### src/rtl/adder_share_arb.sv
// rtl/adder_share_arb.sv - round-robin shared 4-operand adder with one-entry response slot
// Grants one requester per cycle into a registered x+y+z+w+cin result slot.
module adder_share_arb #(
    parameter int W    = 8,
    parameter int N    = 4,
    parameter int CNTW = 16,
    localparam int IDW = $clog2(N)
) (
    input  logic               clk,
    input  logic               rst,
    input  logic [N-1:0]       req_valid,
    output logic [N-1:0]       req_ready,
    input  logic [N*4*W-1:0]   req_ops,
    input  logic [N-1:0]       req_cin,
    output logic               rsp_valid,
    input  logic               rsp_ready,
    output logic [W+1:0]       rsp_sum,
    output logic               rsp_zero,
    output logic [IDW-1:0]     rsp_id,
    output logic               busy,
    output logic [CNTW-1:0]    ops_done
);

    logic            rsp_valid_q, rsp_valid_d;
    logic [W+1:0]    rsp_sum_q, rsp_sum_d;
    logic            rsp_zero_q, rsp_zero_d;
    logic [IDW-1:0]  rsp_id_q, rsp_id_d;
    logic [IDW-1:0]  ptr_q, ptr_d;
    logic [CNTW-1:0] ops_done_q, ops_done_d;

    logic            found;
    logic [IDW-1:0]  win;
    logic [IDW:0]    cand;
    logic            can_accept;
    logic            grant;
    logic [4*W-1:0]  win_ops;
    logic [W+1:0]    win_sum;

    // Rotating priority scan starting at ptr_q; the extra bit keeps the wrap exact for non-power-of-two N.
    always_comb begin
        found = 1'b0;
        win   = '0;
        cand  = '0;
        for (int k = 0; k < N; k++) begin
            cand = {1'b0, ptr_q} + (IDW+1)'(k);
            if (cand >= (IDW+1)'(N)) begin
                cand = cand - (IDW+1)'(N);
            end
            if (!found && req_valid[cand[IDW-1:0]]) begin
                found = 1'b1;
                win   = cand[IDW-1:0];
            end
        end
    end

    always_comb begin
        win_ops = req_ops[int'(win)*4*W +: 4*W];
        win_sum = (W+2)'(win_ops[W-1:0])
                + (W+2)'(win_ops[2*W-1:W])
                + (W+2)'(win_ops[3*W-1:2*W])
                + (W+2)'(win_ops[4*W-1:3*W])
                + (W+2)'(req_cin[win]);
    end

    assign can_accept = !rsp_valid_q || rsp_ready;
    assign grant      = found && can_accept && !rst;

    always_comb begin
        req_ready   = '0;
        rsp_valid_d = rsp_valid_q;
        rsp_sum_d   = rsp_sum_q;
        rsp_zero_d  = rsp_zero_q;
        rsp_id_d    = rsp_id_q;
        ptr_d       = ptr_q;
        ops_done_d  = ops_done_q;

        if (rsp_valid_q && rsp_ready) begin
            rsp_valid_d = 1'b0;
            if (ops_done_q != '1) begin
                ops_done_d = ops_done_q + CNTW'(1);
            end
        end

        // A grant in the same cycle as a drain overwrites the slot, so it stays full.
        if (grant) begin
            req_ready[win] = 1'b1;
            rsp_valid_d    = 1'b1;
            rsp_sum_d      = win_sum;
            rsp_zero_d     = (win_sum == '0);
            rsp_id_d       = win;
            ptr_d          = (win == IDW'(N-1)) ? '0 : win + IDW'(1);
        end
    end

    always_ff @(posedge clk) begin
        if (rst) begin
            rsp_valid_q <= 1'b0;
            rsp_sum_q   <= '0;
            rsp_zero_q  <= 1'b0;
            rsp_id_q    <= '0;
            ptr_q       <= '0;
            ops_done_q  <= '0;
        end else begin
            rsp_valid_q <= rsp_valid_d;
            rsp_sum_q   <= rsp_sum_d;
            rsp_zero_q  <= rsp_zero_d;
            rsp_id_q    <= rsp_id_d;
            ptr_q       <= ptr_d;
            ops_done_q  <= ops_done_d;
        end
    end

    assign rsp_valid = rsp_valid_q;
    assign rsp_sum   = rsp_sum_q;
    assign rsp_zero  = rsp_zero_q;
    assign rsp_id    = rsp_id_q;
    assign ops_done  = ops_done_q;
    assign busy      = rsp_valid_q || (|req_valid);

endmodule

### config.mk
export PLATFORM = asap7
export DESIGN_NAME = adder_share_arb
export DESIGN_NICKNAME = d
export VERILOG_FILES = /design/src/rtl/adder_share_arb.sv
export SDC_FILE = /design/constraint.sdc
export NUM_CORES = 1
export LEC_CHECK = 0
export BUFFER_PORTS_ARGS = -buffer_cell BUFx4_ASAP7_75t_R
export CAP_MARGIN = 25
export CORE_MARGIN = 1
export CORE_UTILIZATION = 50
export CORNER = WC
export DETAILED_ROUTE_END_ITERATION = 7
export GPL_TIMING_DRIVEN = 0
export PLACE_DENSITY_LB_ADDON = 0.12
export SLEW_MARGIN = 20
export SYNTH_ARGS = -nofsm -noshare
export SYNTH_HDL_FRONTEND = slang
export SYNTH_SLANG_ARGS = --single-unit
### constraint.sdc
# times in ps, capacitances in fF
create_clock -name clk -period 1230 [get_ports clk]
set_clock_uncertainty 10 [all_clocks]
set_input_delay 123 -clock clk [delete_from_list [all_inputs] [get_ports clk]]
set_output_delay 123 -clock clk [all_outputs]
set_load 10 [all_outputs]
# After elaboration in Yosys (flattened, before gate mapping)
# Index checks and enable logic that the tools add are counted.
totals:
  word_cells: 78
  register_bits: 32
op_classes:
  n_reduce_logical: 18
  order_cmp: 10
  shift: 1
  muxes: 28
  add_sub_neg: 13
  eq_ne: 2
ops:
  columns: ["op", "count"]
  rows:
  - ["indexed part select 128 x 8 -> 32 bit", 1]
  - ["2-to-1 mux 2 bit", 9]
  - ["adder 16 x 1 -> 16 bit, second input constant", 1]
  - ["!= test 16 bit, second input constant", 1]
  - ["less-than comparator 2 x 3 -> 1 bit, second input constant", 5]
  - ["2-to-1 mux 1 bit", 12]
  - ["adder 10 x 1 -> 10 bit", 1]
  - ["adder 10 x 8 -> 10 bit", 1]
  - ["adder 9 x 8 -> 10 bit", 1]
  - ["binary-select mux 1 bit (select 2 bit)", 5]
  - ["logical NOT 10 bit", 1]
  - ["adder 8 x 8 -> 9 bit", 1]
  - [">= comparator 3 bit, second input constant", 3]
  - ["subtractor 2 x 1 -> 2 bit, second input constant", 4]
  - ["logical AND 1 bit", 7]
  - ["adder 2 x 2 -> 3 bit, second input constant", 2]
  - ["logical NOT 1 bit", 5]
  - ["2-to-1 mux 4 bit", 1]
  - ["OR reduction 4 bit", 1]
  - ["adder 2 x 1 -> 3 bit, second input constant", 1]
  - [">= comparator 2 x 3 -> 1 bit, second input constant", 1]
  - ["adder 2 x 1 -> 2 bit, second input constant", 1]
  - ["demux 1 bit (select 2 bit)", 1]
  - ["== test 2 bit, second input constant", 1]
  - ["other kinds (4)", 5]

# Longest topological paths before layout
# Gate-level depths: netlist of run 1.
logic_depth:
  ltp_word: 20
  depth_mapped: 20
  depth_no_buf: 18

# Worst setup path before layout of run 1
# No wires, ideal clock.
synth_path:
  kind: "input port to flip-flop"
  start: "in req_valid[0]"
  end: "reg rsp_zero_q (netlist: rsp_zero)"
  path_stages: 19
  arrival_ps: 1062.3
  slack_ps: 129.0
  required_ps: 1191.3
  path_buffers: 2
  path_cell_list: "AND2x2 > AO21x1 > AO221x1 > BUFx3 > BUFx2 > AND2x2 > OR3x1 > OA21x2 > FAx1 > FAx1 > NAND2x2 > FAx1 > INVx1 > MAJx2 > MAJx2 > XNOR2x2 > AND5x1 > AND5x1 > AO21x1"
synth_between:
  elab_chain_len: 18
  word_cells_on_any_way: 32
  cone_classes: "add/sub: 4; shift: 1; mux: 18; reduce/logical: 9"
synth_rtl:
  columns: ["item", "line_no", "text"]
  rows:
  - ["from (decl)", "11", "input logic [N-1:0] req_valid,"]
  - ["binary-select mux 1 bit (select 2 bit)", "49", "if (!found && req_valid[cand[IDW-1:0]]) begin"]
  - ["2-to-1 mux 1 bit (implied by the code)", "49", null]
  - ["2-to-1 mux 1 bit", "49", null]
  - ["logical NOT 1 bit", "49", null]
  - ["logical AND 1 bit", "49", null]
  - ["2-to-1 mux 1 bit", "49", null]
  - ["logical NOT 1 bit", "49", null]
  - ["logical AND 1 bit", "49", null]
  - ["[2 not listed]", null, null]
  - ["logical AND 1 bit", "49", null]
  - ["2-to-1 mux 2 bit", "49", null]
  - ["indexed part select 128 x 8 -> 32 bit", "57", "win_ops = req_ops[int'(win)*4*W +: 4*W];"]
  - ["adder 8 x 8 -> 9 bit", "59", "+ (W+2)'(win_ops[2*W-1:W])"]
  - ["adder 9 x 8 -> 10 bit", "60", "+ (W+2)'(win_ops[3*W-1:2*W])"]
  - ["adder 10 x 8 -> 10 bit", "61", "+ (W+2)'(win_ops[4*W-1:3*W])"]
  - ["adder 10 x 1 -> 10 bit", "62", "+ (W+2)'(req_cin[win]);"]
  - ["logical NOT 10 bit", "89", "rsp_zero_d = (win_sum == '0);"]
  - ["to (signal assigned)", "106", "rsp_zero_q <= rsp_zero_d;"]
  - ["to (decl)", "26", "logic rsp_zero_q, rsp_zero_d;"]
# Parallel ways exist; a longest one is shown, timed or not. The select of a mux whose other input is x is not followed.
# A chain may end at the register's enable or synchronous reset.

# Worst setup path in the final report of run 1
layout_path:
  start: "reg ptr_q[1]"
  end: "reg rsp_zero_q (netlist: rsp_zero)"
layout_between:
  elab_chain_len: 20
  word_cells_on_any_way: 47
  cone_classes: "add/sub: 11; order compare: 4; shift: 1; mux: 22; reduce/logical: 9"
layout_rtl:
  columns: ["item", "line_no", "text"]
  rows:
  - ["from (decl)", "28", "logic [IDW-1:0] ptr_q, ptr_d;"]
  - ["from (signal assigned)", "108", "ptr_q <= ptr_d;"]
  - ["branches (longest 20 deep; another with adder 2 x 1 -> 3 bit)", null, null]
# Parallel ways; which one is timed is not known. The select of a mux whose other input is x is not followed.

==> results of run 1 <==
==> state kept, by name (all words and copies together) (netlist names) <==
signal,cells
ptr_q,2
rsp_sum,10
rsp_valid,1
rsp_id,2
rsp_zero,1
ops_done,16
==> logic make-up (layout without fill, tap and decap cells) <==
kind of cell | Yosys count | after routing
flip-flops | 32 | 32
AO/OA/AOI/OAI | 123 | 123
adder cells (fa/ha/maj) | 21 | 21
XOR/XNOR | 18 | 18
buffers and inverters | 83 | 264
AND/OR/NAND/NOR | 200 | 200
==> worst max-delay path, cell delays in order (launching register included) <==
cell and delay [ps]:
DFFHQNx1 121, AND2x2 52, AO21x1 38, AO221x1 62, BUFx3 54, BUFx2 58, AND2x2 41, OR3x1 45
OA21x2 31, FAx1 97, FAx1 152, NAND2x2 62, FAx1 50, INVx1 31, MAJx2 43, MAJx2 37
XNOR2x2 38, AND5x1 57, AND5x1 63, AO21x1 31
==> layout make-up <==
class	instances	area, um2
Sequential cell	32	9.33
Clock inverter	1	0.102
Clock buffer	7	0.773
Timing Repair Buffer	173	17.7
Multi-Input combinational cell	362	37.6
Fill cell	607	28.9
Inverter	57	2.51
Buffer	26	1.91
Tap cell	74	2.16
==> Yosys cell counts (all sizes together) <==
cell	n	area, um2
OA21	29	2.96
OAI21	24	2.80
AND2	88	7.70
OA22	2	0.292
DFFHQN	32	9.33
AND4	3	0.306
AO22	1	0.131
AO221	2	0.292
NOR2	4	0.350
OR4	4	0.408
OR2	14	1.22
AOI221	1	0.204
NAND2	17	1.55
INV	57	2.51
AND5	2	0.233
OAI22	1	0.146
OA211	10	1.17
AOI21	5	0.583
AOI211	1	0.175
MAJ	4	0.525
AND3	16	1.41
OR3	50	4.39
XOR2	3	0.481
XNOR2	15	2.43
OR5	2	0.233
BUF	26	1.91
FA	17	3.47
AO21	47	4.11
==> routing by layer <==
layer	track usage	vias up	part of all wire
M1	-	1911	-
M2	0.231	2406	0.34
M3	0.204	357	0.44
M4	0.0613	96	0.14
M5	0.0489	0	0.078
M6	0	0	0
M7	0	-	0
==> final timing paths <==
check | cells past startpoint | slack [ps] | start | to
max | 19 | 38 | ptr_q[1] | rsp_zero
min | 1 | 74 | ops_done[15] | ops_done[15]
max reg2reg | 19 | 38 | ptr_q[1] | rsp_zero
min reg2reg | 1 | 74 | ops_done[15] | ops_done[15]
==> metrics by stage <==
step,utilization,setup slack [ps]
floorplan,-,129
global placement,0.705,7.49
detailed placement,0.705,-2.18
CTS,0.714,29.8
global route,0.714,1.16
finish,0.714,37.6
==> power by group through the flow <==
stage	Combinational, mW	Clock [mW]	Sequential (mW)
after global routing	0.279	0.0186	0.0356
final	0.267	0.0178	0.0354
after detailed placement	0.267	0	0.0365
after floorplan	0.231	0	0.0361
after CTS	0.267	0.0178	0.0354
after global placement	0.264	0	0.0364
==> flow_summary.ini, run 1 <==
[placement]
place_hpwl_mm = 1.17
placed_cell_area_um2 = 71.1
portBuffers = 173
place_inst = 724
place_congestion = 0.599

[critical_path]
critPathKind = reg -> reg
worstPathArrival_ps = 1241
critPathMaxFanout = 10
crit_path_start_kind = flop
crit_path_end_kind = flop
cp.required_ps = 1278

[clock_network]
clock_sinks = 32
cts_hold_buf = 0
cts_setup_buffers = 0
cts_root_buffer = BUFx2
cts_resized = 0
htreeDepth = 2
cts_tree = built
clk_latency_ps = 77
cts.clk_slew.worst_paths_ps = 52
cts_made_buffers = 5
cts_buffer_depth = 2

[sta]
min_period_ps = 1192
clock.fmax_mhz = 839
hold_ws_ps = 73.8
slew_headroom = 0.214
tightest_slew_ps = 251
setup_viol = 0
final-max-slew-violation-count = 0
fin_setup_tns_ps = 0
grt_setup_unrepaired = no
hold_viol = 0
finalCritPeriodShare = 0.969

[power_and_ir_drop]
power_frac_clock = 0.055
ir_drop_mv = 2.71
seq_power_share = 0.110
pwr-share-comb = 0.834
p_sw_uw = 140
p_leak_nw = 958
p_total_uw = 320
internal_power_uw = 179
power.density_nw_per_um2 = 4450
netSwitchingFraction = 0.438

[routing]
drc = 0
wl_m2_um = 447
drt_iter0_markers = 108
vias_per_cell = 6.52
wl_mm = 1.33
drtPass1Iterations = 4
vias = 4770
wl_m3_um = 585
ant_nets = 0
wire_per_inst_um = 1.82
wl_m4_um = 192

[die]
row_count = 37
die_h_um = 12.1
die_x_um = 12.1
core_area_um2 = 101
start_util = 0.509
io_pins = 174
dieArea_um2 = 147

[finish]
n_antenna_cell = 0
layout.nets = 813
fin_cells = 732
layout_common_cells = BUFx4 (173), AND2x2 (88), INVx1 (56), OR3x1 (49), AO21x1 (47)
layout_commonest_cell = BUFx4
area_growth_pct = 40.3
drive_above_1_share = 0.568
final_design_area_no_fill_um2 = 72.0

[synth]
yosysSeqAreaShare = 0.182
synth_cells = 477
ys_ff_latch = 32
syn_area_um2 = 51.3
yosysUniqueCellTypes = 34
synth_warnings = 1
yosys.area_share.simple = 0.347
yosys.area_share.adder = 0.0778
synth_comb_area_leader = simple AND/OR/NAND/NOR gates
syn-num-nets = 633
synth_compound_area_frac = 0.251
synth_xor_area_frac = 0.0568
syn_avg_cell_area_um2 = 0.108

[global_routing]
grt_pass1_wl_mm = 2.15
globalRoute.totalOverflow = 0
grt_max_degree = 12
grt_util_all_layers = 0.110
grt_pass1_vias = 4753

[flow_run]
drv_cap = 0

[run_status]
outcome = finished, final reports clean

[hold_path]
hp-class = reg -> reg
No activity file was read; power rests on OpenSTA's default activity.
==> run 2: changes to the inputs <==
--- a/config.mk
+++ b/config.mk
@@ -5,12 +5,11 @@
 export SDC_FILE = /design/constraint.sdc
 export NUM_CORES = 1
 export LEC_CHECK = 0
-export BUFFER_PORTS_ARGS = -buffer_cell BUFx4_ASAP7_75t_R
-export CAP_MARGIN = 25
 export CORE_MARGIN = 1
-export CORE_UTILIZATION = 50
+export CORE_UTILIZATION = 64
 export CORNER = WC
 export DETAILED_ROUTE_END_ITERATION = 7
+export DONT_BUFFER_PORTS = 1
 export GPL_TIMING_DRIVEN = 0
 export PLACE_DENSITY_LB_ADDON = 0.12
 export SLEW_MARGIN = 20
==> constraint.sdc (replaced) <==
# times in ps, capacitances in fF
create_clock -name clk -period 1160 [get_ports clk]
set_clock_uncertainty 10 [all_clocks]
set_input_delay 116 -clock clk [delete_from_list [all_inputs] [get_ports clk]]
set_output_delay 116 -clock clk [all_outputs]
set_load 10 [all_outputs]
==> run 2 against run 1 <==
Sequential cell count is the same; fmax up 6.0%; global-route usage increased by 0.78 points; largest cell class unchanged; largest power group unchanged.
==> flow_summary.ini, run 2 (synthesis gave the netlist of run 1 again) <==
[run_status]
outcome = finished, final reports clean

[critical_path]
r2r_end = rsp_zero
crit_path_end_kind = flop
crit_path_start_kind = flop
worstPathArrival_ps = 1173
r2r_slack_ps = 35
r2r_cells = 17
critPathMaxFanout = 10
critPathKind = reg -> reg
regToRegStartpoint = ptr_q[1]
cp.required_ps = 1208

[finish]
layout.nets = 654
fin_util = 0.718
drive_above_1_share = 0.431
final_design_area_no_fill_um2 = 55.3
layout_commonest_cell = AND2x2
fin_cells = 563
area_growth_pct = 7.67
layout_common_cells = AND2x2 (88), INVx1 (56), OR3x1 (49), AO21x1 (47), BUFx2 (41)
n_antenna_cell = 0
largest_reg_flops = 16

[sta]
min_period_ps = 1125
final-max-slew-violation-count = 0
hold_ws_ps = 32.3
finalCritPeriodShare = 0.970
worst_slack_ps = 34.7
grt_setup_unrepaired = no
hold_viol = 0
setup_viol = 0
tightest_slew_ps = 239
clock.fmax_mhz = 889
slew_headroom = 0.252
fin_setup_tns_ps = 0

[die]
start_util = 0.667
row_count = 32
dieArea_um2 = 120
die_h_um = 11.0
core_area_um2 = 77.0
die_x_um = 11.0
io_pins = 174

[routing]
drtPass1Iterations = 4
vias = 4197
wire_per_inst_um = 2.16
drt_iter0_markers = 110
vias_per_cell = 7.45
wl_mm = 1.22
drc = 0
ant_nets = 0

[placement]
place_inst = 541
placed_cell_area_um2 = 53.2
place_hpwl_mm = 1.02
portBuffers = 0
place_congestion = 0.567
post-place-ws_ps = -18.3

[global_routing]
grt_pass1_vias = 4035
grt_util_all_layers = 0.118
grt_max_degree = 11
globalRoute.totalOverflow = 0
grt_pass1_wl_mm = 1.87

[power_and_ir_drop]
pwr-share-comb = 0.828
internal_power_uw = 189
ir_drop_mv = 2.83
p_total_uw = 339
p_sw_uw = 150
seq_power_share = 0.110
netSwitchingFraction = 0.442
power_frac_clock = 0.062
p_leak_nw = 632
power.density_nw_per_um2 = 6140

[clock_network]
clock_sinks = 32
clk_latency_ps = 76
cts.clk_slew.worst_paths_ps = 51
htreeDepth = 2
cts_made_buffers = 5
cts_hold_buf = 0
cts_tree = built
cts_root_buffer = BUFx2
cts_buffer_depth = 2

[hold_path]
hp-class = in -> reg
worstHoldStart = rst
min_path_cells = 2
whs_endpoint = rsp_id[0]

[flow_run]
drv_cap = 0
## run 2: layout make-up
type                       instances  area [um2]
multi-input combinational        362        37.6
fill                             451        21.7
sequential                        32        9.33
inverter                          57        2.51
buffer                            26        1.91
tap                               64        1.87
timing repair buffer              14        1.08
clock buffer                       8       0.991
## run 2: worst max-delay path by stage
stage	startpoint	end	slack (ps)
finish	ptr_q[1]	rsp_zero	35
global route	ptr_q[1]	rsp_zero	0.9
CTS	ptr_q[1]	rsp_zero	5
detailed placement	ptr_q[1]	rsp_zero	-18
global placement	ptr_q[1]	rsp_zero	-9
floorplan	ptr_q[1]	rsp_zero	60
## run 2: layer usage
| metal | routed length, um | track usage |
|---|---|---|
| M2 | 423 | 0.255 |
| M7 | 0 | 0 |
| M5 | 120 | 0.0621 |
| M6 | 0 | 0 |
| M4 | 175 | 0.0641 |
| M3 | 495 | 0.203 |
## run 2: timing repair
action                                  in CTS  in global routing
pin swaps                                    2                  4
setup buffers                                2                 12
gates resized for setup                      0                  0
endpoints found under the setup margin       1                  1
## run 2: critical path, cell delays in order (launching register included)
cell and delay (ps):
DFFHQNx1 110, INVx1 32, NAND2x1 31, AO21x1 36
AOI21x1 20, AO21x1 58, BUFx2 63, BUFx2 57
OA21x2 47, FAx1 75, INVx1 28, FAx1 187
OA211x2 110, AO21x1 35, OR3x1 63, XNOR2x2 54
AND5x1 58, AO21x1 30
## run 2: power by group through the flow
stage	clock network, mW	logic (mW)	registers [mW]
floorplan	0	0.245	0.0383
finish	0.0211	0.281	0.0374
CTS	0.0211	0.269	0.0375
detailed placement	0	0.266	0.0387
global placement	0	0.263	0.0386
global route	0.0217	0.293	0.0377
